--- src/rtl/led_pkg.sv ---
// Shared definitions for the LED pattern generator front end: mode codes,
// debounce FSM states and the board-clock timing defaults.
package led_pkg;

   localparam int SW_W_DEF = 4;

   localparam logic [3:0] MODE_SHIFT = 4'h0;
   localparam logic [3:0] MODE_SPLIT = 4'h1;
   localparam logic [3:0] MODE_FAST  = 4'h4;
   localparam logic [3:0] MODE_CLEAR = 4'hF;

   // 10 ms debounce and 0.1 s step period at the 100 MHz board clock
   localparam int DEBOUNCE_CYCLES_DEF = 1000000;
   localparam int TICK_DIV_DEF        = 10000000;

   typedef enum logic [0:0] {
      STABLE   = 1'b0,
      SETTLING = 1'b1
   } deb_state_e;

   // Width of a counter that runs 0 .. limit-1
   function automatic int cnt_w(input int limit);
      return (limit <= 2) ? 1 : $clog2(limit);
   endfunction

endpackage

--- src/rtl/sync_2ff.sv ---
// Two-flop synchroniser for an asynchronous multi-bit bus; the bus is
// debounced as a whole vector downstream, so per-bit skew is tolerated.
module sync_2ff #(
   parameter int W = 4
) (
   input  logic         clk,
   input  logic         rst_n,
   input  logic [W-1:0] d,
   output logic [W-1:0] q
);

   logic [W-1:0] sync1_d, sync1_q;
   logic [W-1:0] sync2_d, sync2_q;

   always_comb begin
      sync1_d = d;
      sync2_d = sync1_q;
   end

   always_ff @(posedge clk) begin
      if (!rst_n) begin
         sync1_q <= '0;
         sync2_q <= '0;
      end else begin
         sync1_q <= sync1_d;
         sync2_q <= sync2_d;
      end
   end

   assign q = sync2_q;

endmodule

--- src/rtl/led_mode_sw_cond.sv ---
// Switch conditioner: synchronise, debounce and commit the mode code, and
// produce the phase-aligned single-cycle pattern step enable.
module led_mode_sw_cond
   import led_pkg::*;
#(
   parameter int              SW_W            = SW_W_DEF,
   parameter int              DEBOUNCE_CYCLES = DEBOUNCE_CYCLES_DEF,
   parameter int              TICK_DIV        = TICK_DIV_DEF,
   parameter logic [SW_W-1:0] PAUSE_CODE      = SW_W'(MODE_CLEAR)
) (
   input  logic            clk,
   input  logic            rst_n,
   input  logic [SW_W-1:0] sw,
   output logic [SW_W-1:0] mode,
   output logic            mode_chg,
   output logic            step,
   output logic            settling
);

   localparam int DEB_W  = cnt_w(DEBOUNCE_CYCLES);
   localparam int TICK_W = cnt_w(TICK_DIV);
   localparam logic [DEB_W-1:0]  DEB_LAST  = DEB_W'(DEBOUNCE_CYCLES - 1);
   localparam logic [TICK_W-1:0] TICK_LAST = TICK_W'(TICK_DIV - 1);

   logic [SW_W-1:0]   sync2;

   deb_state_e        state_d, state_q;
   logic [SW_W-1:0]   cand_d, cand_q;
   logic [DEB_W-1:0]  deb_cnt_d, deb_cnt_q;
   logic [SW_W-1:0]   mode_d, mode_q;
   logic              mode_chg_d, mode_chg_q;
   logic              settling_d, settling_q;
   logic [TICK_W-1:0] tick_cnt_d, tick_cnt_q;
   logic              step_d, step_q;
   logic              commit;

   sync_2ff #(
      .W (SW_W)
   ) u_sync (
      .clk   (clk),
      .rst_n (rst_n),
      .d     (sw),
      .q     (sync2)
   );

   // Any change of the candidate restarts qualification; a return to the
   // committed value abandons it without a commit.
   always_comb begin
      state_d   = state_q;
      cand_d    = cand_q;
      deb_cnt_d = deb_cnt_q;
      mode_d    = mode_q;
      commit    = 1'b0;
      case (state_q)
         STABLE: begin
            if (sync2 != mode_q) begin
               state_d   = SETTLING;
               cand_d    = sync2;
               deb_cnt_d = '0;
            end
         end
         SETTLING: begin
            if (sync2 == mode_q) begin
               state_d = STABLE;
            end else if (sync2 != cand_q) begin
               cand_d    = sync2;
               deb_cnt_d = '0;
            end else if (deb_cnt_q == DEB_LAST) begin
               mode_d  = cand_q;
               commit  = 1'b1;
               state_d = STABLE;
            end else begin
               deb_cnt_d = deb_cnt_q + DEB_W'(1);
            end
         end
         default: state_d = STABLE;
      endcase
      mode_chg_d = commit;
      settling_d = (state_d == SETTLING);
   end

   // A commit restarts the timebase so a new pattern's first step is aligned.
   always_comb begin
      tick_cnt_d = tick_cnt_q + TICK_W'(1);
      step_d     = 1'b0;
      if (commit) begin
         tick_cnt_d = '0;
      end else if (tick_cnt_q == TICK_LAST) begin
         tick_cnt_d = '0;
         step_d     = (mode_q != PAUSE_CODE);
      end
   end

   always_ff @(posedge clk) begin
      if (!rst_n) begin
         state_q    <= STABLE;
         cand_q     <= '0;
         deb_cnt_q  <= '0;
         mode_q     <= '0;
         mode_chg_q <= 1'b0;
         settling_q <= 1'b0;
         tick_cnt_q <= '0;
         step_q     <= 1'b0;
      end else begin
         state_q    <= state_d;
         cand_q     <= cand_d;
         deb_cnt_q  <= deb_cnt_d;
         mode_q     <= mode_d;
         mode_chg_q <= mode_chg_d;
         settling_q <= settling_d;
         tick_cnt_q <= tick_cnt_d;
         step_q     <= step_d;
      end
   end

   assign mode     = mode_q;
   assign mode_chg = mode_chg_q;
   assign step     = step_q;
   assign settling = settling_q;

endmodule
--- config.mk ---
export PLATFORM = asap7
export DESIGN_NAME = led_mode_sw_cond
export DESIGN_NICKNAME = d
export VERILOG_FILES = /design/src/rtl/led_pkg.sv /design/src/rtl/sync_2ff.sv /design/src/rtl/led_mode_sw_cond.sv
export SDC_FILE = /design/constraint.sdc
export NUM_CORES = 1
export LEC_CHECK = 0
export BUFFER_PORTS_ARGS = -buffer_cell BUFx2_ASAP7_75t_R
export CAP_MARGIN = 20
export CORE_AREA = 1 1 11.9 8.9
export CORNER = BC
export DETAILED_ROUTE_END_ITERATION = 16
export DIE_AREA = 0 0 12.9 9.9
export PLACE_DENSITY = 0.72
export SLEW_MARGIN = 30
export SYNTH_ARGS = -nofsm -noshare
export SYNTH_HDL_FRONTEND = slang
export SYNTH_HIERARCHICAL = 1
export SYNTH_MINIMUM_KEEP_SIZE = 0
export SYNTH_SLANG_ARGS = --single-unit
--- constraint.sdc ---
# times in ps, capacitances in fF
create_clock -name clk -period 460 [get_ports clk]
set_input_delay 46 -clock clk [delete_from_list [all_inputs] [get_ports clk]]
set_output_delay 46 -clock clk [all_outputs]
set_load 10 [all_outputs]
==> reports/qor.yml, run 1 <==
hold_path:
  holdPathStages: 2
  hold_class: "in2reg"
synth:
  synth.top_cells.by_area: "DFFHQNx1 (42%), AND3x1 (5.4%), NAND2x1 (5.4%)"
  syn-num-nets: 335
  ys_seq_area_frac: 0.417
  synth_top_cell_by_area: "DFFHQNx1"
  synth.cell_area_um2: 44.1
  avgSynthCellArea_um2: 0.134
  ys_types: 31
  ys_ff_latch: 63
  netlist_instances: 329
  synth_top_area_frac: 0.417
  yosys_warnings: 33
floorplan:
  initial_core_util: 0.537
  io_pins: 13
  core_um2: 82.1
  rows: 28
  die_area_um2: 128
  die_h_um: 9.90
  die_x_um: 12.9
timing:
  relSlewSlack: 0.495
  hold_ws_ps: 7.24
  max_freq_mhz: 3300
  setup_viol: 0
  hold_viol_final: 0
  min_period_over_period: 0.658
  final-max-slew-violation-count: 0
  setup_tns_ps: 0
  rsz0062_at_grt: "no"
  fin_skew_ps: 4.02
  worst_pin_slew_ps: 162
  min_period_ps: 303
critical_path:
  path_max_fanout: 30
  cp.required_ps: 499
  reg2regPathDepth: 5
  cp.arrival_ps: 342
  cp-end-kind: "flop"
  critPathKind: "reg2reg"
  startpoint_type: "flop"
layout:
  drive_gt1_frac: 0.267
  antennaDiodeCount: 0
  area_delta_synth_final_pct: 7.74
  nFillCells: 410
  finalNetCount: 342
detailed_routing:
  drtIter0Drc: 117
  drt_first_pass_iters: 4
  vias: 2864
  routed_wl_um: 670
  wl_per_cell_um: 1.69
  via_per_inst: 7.21
  drc: 0
  antenna_left: 0
global_routing:
  grt_usage: 0.0687
  grt_max_degree: 31
  grt_overflow: 0
  grt_pass1_vias: 2546
  grt_pass1_wl_um: 1130
run:
  drv_cap: 0
clock_tree:
  h-tree-depth: 3
  cts_setup_buffers: 0
  cts_buffers: 9
  clockBufferDepth: 2
  clkTransAtPathRegs_ps: 19
  cts_tree: "done"
  clock_latency_ps: 48
  cts-root-buf: "BUFx4"
  cts_resized: 0
  hold_buffers: 0
  cts.sinks: 63
placement:
  finalWeightedCongestion: 0.525
  place_hpwl_um: 454
  io_buffers: 12
pwr:
  p_leak_nw: 29.1
  power.density_nw_per_um2: 9440
  ir_worst_vdd_mv: 4.32
run_status:
  status: "finished, final reports clean"
==> cells in the final DEF (no fill, tap or decap), types with 2 or more instances in the layout <==
cell      instances
NOR3x1            5
NOR2x1           11
XNOR2x2           4
AND5x1            6
OR3x1            21
AND3x2            2
AND2x2           18
INVx3             2
OR3x2             2
AND4x2            2
AND4x1           13
OR5x1             7
BUFx2            12
BUFx24            2
OR2x2             9
INVx1            32
AND3x1           27
OA211x2           6
DFFHQNx1         63
OR4x1            13
BUFx4             9
XOR2x2           14
OAI21x1          10
AOI221x1          4
OA21x2            4
NAND2x1          27
AO21x1            8
==> layout make-up <==
type                    instances  area [µm²]  area share
well taps                      56        1.63      0.0344
flip-flops and latches         63        18.4       0.387
clock buffers                  12        1.91      0.0402
inverters                      32        1.40      0.0295
clock inverters                 4       0.365     0.00768
repair buffers                 12       0.875      0.0184
multi-input cells             218        22.9       0.483
==> worst max-delay path, stage by stage, from the launching register on <==
cell and delay [ps]:
DFFHQNx1 36, INVx1 19, XOR2x2 30, AND4x1 73, OR3x1 82, AND4x2 44
==> Yosys cell counts <==
cell type,instances
OR3x2,2
NAND3x1,1
AND2x2,18
BUFx6f,2
AND3x2,2
XOR2x2,14
OA21x2,4
BUFx2,10
AOI21x1,1
OR2x2,9
OA211x2,6
OR4x1,13
INVx1,32
AO22x1,1
AND5x1,6
AOI221x1,4
OR5x1,7
DFFHQNx1,63
OR3x1,21
OR4x2,1
BUFx3,4
AND4x2,2
OA31x2,1
NOR3x1,5
AND4x1,13
NOR2x1,11
XNOR2x2,4
AND3x1,27
NAND2x1,27
OAI21x1,10
AO21x1,8
==> power breakdown <==
part,switching [mW],internal [mW],leakage [nW]
Combinational,0.0167,0.0142,16.8
Sequential,0.00433,0.210,10.3
Clock,0.0875,0.115,1.96
Total,0.108,0.340,29.1
==> flip-flops by register name (all words and copies together), names as in the netlist <==
signal	flops
u_sync/sync1_q	4
deb_cnt_q	20
u_sync/q	4
mode_chg	1
settling	1
cand_q	4
mode	4
step	1
tick_cnt_q	24
==> metal layers <==
metal,GRT usage,vias to the layer above,wire length (µm)
M1,-,1162,-
M2,0.174,1534,302
M3,0.112,151,285
M4,0.0389,17,73
M5,0.0146,0,8
M6,0,0,0
M7,0,-,0
==> cell families (layout without fill, tap and decap cells) <==
group	Yosys count	after routing	share of synthesized area
flip-flops	63	63	0.417
AND/OR/NAND/NOR	165	165	0.358
XOR/XNOR	18	18	0.0655
buffers and inverters	48	60	0.0629
AO/OA/AOI/OAI	35	35	0.0966
==> path summary, 6_finish.rpt <==
| kind | end | slack [ps] | from |
|---|---|---|---|
| hold / removal | u_sync/sync1_q[0]$_SDFF_PN0_ | 7 | sw[0] |
| setup / recovery | tick_cnt_q[13]$_SDFF_PP0_ | 157 | u_sync/q[2]$_SDFF_PN0_ |
| hold reg to reg | u_sync/q[3]$_SDFF_PN0_ | 41 | u_sync/sync1_q[3]$_SDFF_PN0_ |
| setup reg to reg | tick_cnt_q[13]$_SDFF_PP0_ | 157 | u_sync/q[2]$_SDFF_PN0_ |
==> per-stage QoR <==
stage	util	setup slack (ps)	power, mW	cell area (µm²)	instances
after global routing	0.579	149	0.457	47.5	397
after floorplan	-	228	0.250	44.1	329
final	0.579	157	0.448	47.5	397
after detailed placement	0.551	163	0.253	45.2	381
after CTS	0.579	163	0.449	47.5	397
after global placement	0.551	164	0.253	45.2	381
No activity file was read; power rests on OpenSTA's default activity.
==> run 2: changes to the inputs <==
==> constraint.sdc (replaced) <==
# times in ps, capacitances in fF
create_clock -name clk -period 315 [get_ports clk]
set_input_delay 31.5 -clock clk [delete_from_list [all_inputs] [get_ports clk]]
set_output_delay 31.5 -clock clk [all_outputs]
set_load 10 [all_outputs]
==> reports/qor.yml, run 2 (same netlist as run 1, synthesis figures left out) <==
timing:
  hold_ws_ps: 4.92  # -2.31 ps
  final-max-slew-violation-count: 0  # unchanged
  setup_viol: 0  # unchanged
  max_freq_mhz: 3940  # +19%
  min_period_over_period: 0.806  # +0.148
  min_period_ps: 254  # -48.7 ps
  setup_tns_ps: 0  # unchanged
  relSlewSlack: 0.691  # +0.196
  rsz0062_at_grt: "no"
  finalWorstSetupSlack_ps: 61.1  # -96.3 ps
  hold_viol_final: 0  # unchanged
  fin_skew_ps: 4.04  # +0.0215 ps
  worst_pin_slew_ps: 99.0  # -62.6 ps
clock_tree:
  cts.sinks: 63  # unchanged
  cts_tree: "done"
  clockBufferDepth: 2  # unchanged
  clock_latency_ps: 48  # about the same
  cts-root-buf: "BUFx4"
  hold_buffers: 4  # +4
  cts_setup_buffers: 0  # unchanged
  h-tree-depth: 3  # unchanged
  cts_resized: 0  # unchanged
  clkTransAtPathRegs_ps: 19  # about the same
  cts_buffers: 9  # unchanged
critical_path:
  rrSetupSlack_ps: 61  # -96 ps
  cp.required_ps: 359  # -140 ps
  path_max_fanout: 18  # -40%
  critPathKind: "reg2reg"
  rr_startpoint: "deb_cnt_q[0]$_SDFFE_PN0P_"
  r2r_end: "tick_cnt_q[4]$_SDFF_PP0_"
  cp-end-kind: "flop"
  startpoint_type: "flop"
  cp.arrival_ps: 298  # -44 ps
  reg2regPathDepth: 6  # +1
floorplan:
  rows: 28  # unchanged
  die_area_um2: 128  # unchanged
  die_x_um: 12.9  # unchanged
  initial_core_util: 0.537  # unchanged
  die_h_um: 9.90  # unchanged
  io_pins: 13  # unchanged
  core_um2: 82.1  # unchanged
pwr:
  p_leak_nw: 29.1  # about the same
  p_total_mw: 0.592  # +32%
  ir_worst_vdd_mv: 5.90  # +37%
  power.density_nw_per_um2: 12500  # +32%
layout:
  antennaDiodeCount: 0  # unchanged
  largest_register_ffs: 24  # unchanged
  final_util: 0.579  # +0.000711
  largest_registers: "tick_cnt_q x24, deb_cnt_q x20"
  final_common_cell: "DFFHQNx1"
  largest-register: "tick_cnt_q"
  finalNetCount: 349  # +2.0%
  drive_gt1_frac: 0.282  # +0.0147
  layout_common_cells: "DFFHQNx1 (63), INVx1 (32), AND3x1 (27), NAND2x1 (27), OR3x1 (21)"
  area_delta_synth_final_pct: 7.87
run:
  drv_cap: 0  # unchanged
detailed_routing:
  via_per_inst: 7.18  # -0.43%
  vias: 2902  # +1.3%
  wl_per_cell_um: 1.70  # +0.76%
  drtIter0Drc: 37  # -68%
  antenna_left: 0  # unchanged
  drc: 0  # unchanged
  drt_first_pass_iters: 3  # -1
  routed_wl_um: 687  # +2.5%
global_routing:
  grt_pass1_vias: 2617  # +2.8%
  grt_max_degree: 24  # -23%
  grt_overflow: 0  # unchanged
  grt_pass1_wl_um: 1140  # +0.88%
  grt_usage: 0.0697  # +0.000934
placement:
  io_buffers: 12  # unchanged
  place_hpwl_um: 483  # +6.5%
  finalWeightedCongestion: 0.536  # +2.1%
  dp_slack_ps: 66.1  # -96.6 ps
hold_path:
  hold_class: "in2reg"
  worstHoldStart: "sw[0]"
  holdPathStages: 3  # +1
  whs_endpoint: "u_sync/sync1_q[0]$_SDFF_PN0_"
run_status:
  status: "finished, final reports clean"
[run 2: cell count changes in the layout (fill, tap and decap cells not counted)]
| cell | before | now |
|---|---|---|
| BUFx12 | 0 | 1 |
| BUFx6f | 0 | 1 |
| INVx3 | 2 | 1 |
| BUFx2 | 12 | 17 |
| INVx5 | 1 | 3 |
| BUFx24 | 2 | 0 |
| BUFx4f | 1 | 0 |
| BUFx3 | 0 | 2 |
[run 2: where the power goes]
part / internal (mW) / leakage [nW] / total [mW] / switching [mW]
sequential: 0.307 / 10.3 / 0.313 / 0.00613
clock: 0.106 / 1.35 / 0.232 / 0.126
combinational: 0.0225 / 17.5 / 0.0474 / 0.0249
total: 0.435 / 29.1 / 0.592 / 0.157
[run 2: worst max-delay path by stage]
stage / slack, ps / cells past startpoint / from / endpoint
2_1_floorplan: 83 / 7 / tick_cnt_q[0]$_SDFF_PP0_ / tick_cnt_q[14]$_SDFF_PP0_
3_3_place_gp: 68 / 7 / u_sync/q[2]$_SDFF_PN0_ / tick_cnt_q[4]$_SDFF_PP0_
3_5_place_dp: 66 / 6 / deb_cnt_q[0]$_SDFFE_PN0P_ / tick_cnt_q[4]$_SDFF_PP0_
4_1_cts: 65 / 6 / deb_cnt_q[0]$_SDFFE_PN0P_ / tick_cnt_q[4]$_SDFF_PP0_
5_1_grt: 56 / 6 / deb_cnt_q[0]$_SDFFE_PN0P_ / tick_cnt_q[4]$_SDFF_PP0_
6_report: 61 / 6 / deb_cnt_q[0]$_SDFFE_PN0P_ / tick_cnt_q[4]$_SDFF_PP0_
[run 2: layout make-up]
type | instances | area (µm²)
clock buffer | 11 | 1.22
inverter | 32 | 1.40
tap | 56 | 1.63
fill | 437 | 34.5
sequential | 63 | 18.4
timing repair buffer | 19 | 1.49
multi-input combinational | 218 | 22.9
clock inverter | 5 | 0.496
[run 2: through the flow]
| stage | area (µm²) | cells |
|---|---|---|
| 2_1_floorplan | 44.1 | 329 |
| 3_3_place_gp | 45.5 | 384 |
| 3_5_place_dp | 45.5 | 384 |
| 4_1_cts | 47.5 | 404 |
| 5_1_grt | 47.5 | 404 |
| 6_report | 47.5 | 404 |
[run 2: critical path, stage by stage, from the launching register on]
cell and delay, ps:
DFFHQNx1 52, OR4x1 47, OR2x2 25, OR3x1 23, OR3x1 49, BUFx6f 30, AND4x2 17
[run 2: layer usage]
metal  part of all wire  vias to the layer above  wire (µm)  GRT usage
M1                    -                     1176          -          -
M3                 0.43                      131        295      0.117
M4                0.082                       18         56     0.0339
M7                    0                        -          0          0
M6                    0                        0          0          0
M5                0.019                        0         13     0.0215
M2                 0.47                     1577        322      0.173
==> run 3: changes to the inputs <==
--- a/config.mk
+++ b/config.mk
@@ -5,13 +5,14 @@
 export SDC_FILE = /design/constraint.sdc
 export NUM_CORES = 1
 export LEC_CHECK = 0
+export ABC_AREA = 1
 export BUFFER_PORTS_ARGS = -buffer_cell BUFx2_ASAP7_75t_R
 export CAP_MARGIN = 20
-export CORE_AREA = 1 1 11.9 8.9
+export CORE_AREA = 1 1 13.1 9.7
 export CORNER = BC
 export DETAILED_ROUTE_END_ITERATION = 16
-export DIE_AREA = 0 0 12.9 9.9
-export PLACE_DENSITY = 0.72
+export DIE_AREA = 0 0 14.1 10.7
+export PLACE_DENSITY = 0.74
 export SLEW_MARGIN = 30
 export SYNTH_ARGS = -nofsm -noshare
 export SYNTH_HDL_FRONTEND = slang
==> constraint.sdc (replaced) <==
# times in ps, capacitances in fF
create_clock -name clk -period 210 [get_ports clk]
set_input_delay 21 -clock clk [delete_from_list [all_inputs] [get_ports clk]]
set_output_delay 21 -clock clk [all_outputs]
set_load 10 [all_outputs]
==> reports/qor.yml, run 3 <==
run_status:
  status: "finished, final reports clean"
timing:
  rsz0062_at_grt: "no"
  hold_viol_final: 0  # unchanged
  relSlewSlack: 0.817  # +0.127
  hold_ws_ps: 8.80  # +3.87 ps
  setup_viol: 0  # unchanged
  max_freq_mhz: 4970  # +26%
  min_period_ps: 201  # -52.9 ps
  fin_skew_ps: 3.15  # -0.890 ps
  worst_pin_slew_ps: 58.5  # -40.5 ps
  setup_tns_ps: 0  # unchanged
  final-max-slew-violation-count: 0  # unchanged
  min_period_over_period: 0.957  # +0.151
clock_tree:
  clock_latency_ps: 46  # -2 ps
  clockBufferDepth: 2  # unchanged
  cts_resized: 0  # unchanged
  cts-root-buf: "BUFx4"
  clkTransAtPathRegs_ps: 16  # -2 ps
  h-tree-depth: 3  # unchanged
  cts_buffers: 9  # unchanged
  cts.sinks: 63  # unchanged
  hold_buffers: 9  # +5
  cts_setup_buffers: 0  # unchanged
  cts_tree: "done"
hold_path:
  hold_class: "in2reg"
critical_path:
  startpoint_type: "flop"
  path_max_fanout: 13  # -5
  cp.required_ps: 247  # -112 ps
  critPathKind: "reg2reg"
  cp.arrival_ps: 238  # -60 ps
  cp-end-kind: "flop"
global_routing:
  grt_pass1_vias: 3080  # +18%
  grt_max_degree: 21  # -13%
  grt_pass1_wl_um: 1320  # +15%
  grt_usage: 0.0681  # -0.00153
  grt_overflow: 0  # unchanged
detailed_routing:
  drt_first_pass_iters: 2  # -1
  wl_m4_um: 48  # -14%
  m3WireLength_um: 368  # +25%
  vias: 3156  # +8.8%
  routed_wl_um: 763  # +11%
  wl_per_cell_um: 1.48  # -13%
  antenna_left: 0  # unchanged
  drtIter0Drc: 46  # +24%
  via_per_inst: 6.13  # -15%
  wl_m2_um: 333  # +3.4%
  drc: 0  # unchanged
floorplan:
  die_x_um: 14.1  # +9.3%
  core_um2: 101  # +23%
  io_pins: 13  # unchanged
  die_area_um2: 151  # +18%
  rows: 31  # +11%
  die_h_um: 10.7  # +8.1%
  initial_core_util: 0.533  # -0.00434
synth:
  ys_types: 31  # unchanged
  netlist_instances: 398  # +21%
  yosys_warnings: 33  # unchanged
  synth_top_area_frac: 0.342  # -0.0747
  synth.cell_area_um2: 53.7  # +22%
  avgSynthCellArea_um2: 0.135  # +0.72%
  async_flop_share: 0  # unchanged
  synth_top_cell_by_area: "DFFHQNx1"
  ys.flop_type: "DFFHQNx1"
  ys_seq_area_frac: 0.342  # -0.0747
  syn-num-nets: 404  # +21%
  synth.top_cells.by_area: "DFFHQNx1 (34%), NOR2x2 (9.0%), NOR2x1 (8.5%)"
  ys_ff_latch: 63  # unchanged
  synth_most_common_cell: "DFFHQNx1"
  synth_commonest_cells: "DFFHQNx1 (63), NOR2x1 (52), INVx1 (47)"
layout:
  finalNonFillerCells: 515  # +27%
  nFillCells: 495  # +13%
  finalNetCount: 455  # +30%
  multi_input_area_um2: 31.7  # +38%
  antennaDiodeCount: 0  # unchanged
  area_delta_synth_final_pct: 12.6
  largest_registers: "tick_cnt_q x24, deb_cnt_q x20"
  layout_common_cells: "DFFHQNx1 (63), NOR2x1 (52), INVx1 (47), NAND2x1 (39), NOR2x2 (33)"
  largest-register: "tick_cnt_q"
  final_common_cell: "DFFHQNx1"
  regArea_um2: 18.4  # unchanged
  largest_register_ffs: 24  # unchanged
  drive_gt1_frac: 0.351  # +0.0694
placement:
  finalWeightedCongestion: 0.572  # +6.6%
  place_hpwl_um: 592  # +23%
  io_buffers: 12  # unchanged
  dp.cells: 491  # +28%
pwr:
  comb_power_share: 0.120  # +0.040
  p_leak_nw: 37.8  # +30%
  clkPwrFrac: 0.397  # +0.006
  p_total_mw: 0.973  # +64%
  intPower_mw: 0.732  # +68%
  sequentialPowerShare: 0.483  # -0.046
  power.density_nw_per_um2: 16100  # +29%
  switching_power_mw: 0.241  # +53%
  p_sw_frac: 0.248  # -0.0176
  ir_worst_vdd_mv: 5.21  # -12%
run:
  drv_cap: 0  # unchanged
-- run 3: cell count changes in the layout (fill, tap and decap cells not counted), sizes merged, moves of 7 or more --
cell / previous run / this run
NAND2: 27 / 44
AND3: 29 / 11
OR3: 23 / 1
OR2: 9 / 1
AND4: 15 / 5
XNOR2: 4 / 11
AND2: 18 / 10
BUF: 30 / 63
AOI21: 1 / 26
INV: 37 / 53
NAND3: 1 / 14
NOR2: 11 / 85
-- run 3: final timing paths --
| kind | from | end | slack (ps) | depth (start not counted) |
|---|---|---|---|---|
| setup reg to reg | tick_cnt_q[3]$_SDFF_PP0_ | tick_cnt_q[17]$_SDFF_PP0_ | 9 | 7 |
| setup / recovery | tick_cnt_q[3]$_SDFF_PP0_ | tick_cnt_q[17]$_SDFF_PP0_ | 9 | 7 |
| hold / removal | sw[1] | u_sync/sync1_q[1]$_SDFF_PN0_ | 9 | 4 |
| hold reg to reg | u_sync/sync1_q[0]$_SDFF_PN0_ | u_sync/q[0]$_SDFF_PN0_ | 35 | 1 |
-- run 3: cell type report --
type	instances	share of cell area
flip-flops and latches	63	0.304
inverters	52	0.0396
clock buffers	14	0.0306
clock inverters	1	0.00121
well taps	62	0.0299
repair buffers	49	0.0697
multi-input cells	274	0.525
-- run 3: through the flow --
stage,utilization,worst slack [ps],cell area [µm²]
after global placement,0.574,10.5,57.9
after floorplan,-,7.59,53.7
after detailed placement,0.574,7.13,57.9
after CTS,0.600,11.1,60.4
final,0.600,8.95,60.4
after global routing,0.600,2.47,60.4
-- run 3: kinds of logic after synthesis --
family          after synthesis  share of synthesized area
compound gates               60                      0.120
flops                        63                      0.342
buf+inv                      61                     0.0668
xor+xnor                     28                     0.0839
simple gates                186                      0.387
-- run 3: power groups by stage --
stage / Sequential, mW / Combinational, mW / Clock (mW)
2_1_floorplan: 0.486 / 0.0976 / 0
3_3_place_gp: 0.486 / 0.113 / 0
3_5_place_dp: 0.486 / 0.114 / 0
4_1_cts: 0.470 / 0.118 / 0.390
5_1_grt: 0.470 / 0.122 / 0.403
6_report: 0.470 / 0.117 / 0.386
-- run 3: critical path, stage by stage (launching register included) --
cell and delay (ps):
DFFHQNx1 42, NOR2x1 16, NAND3x1 33, NOR2x1 21, NAND3x1 26, NAND3x2 12, BUFx6f 24, NOR2x1 11
-- run 3: metal layers --
layer  up-vias  track usage  share of wire
M1        1353            -              -
M2        1694        0.154           0.44
M3          93        0.133           0.48
M4          16       0.0272          0.063
M5           0       0.0165          0.017
M6           0            0              0
M7           -            0              0
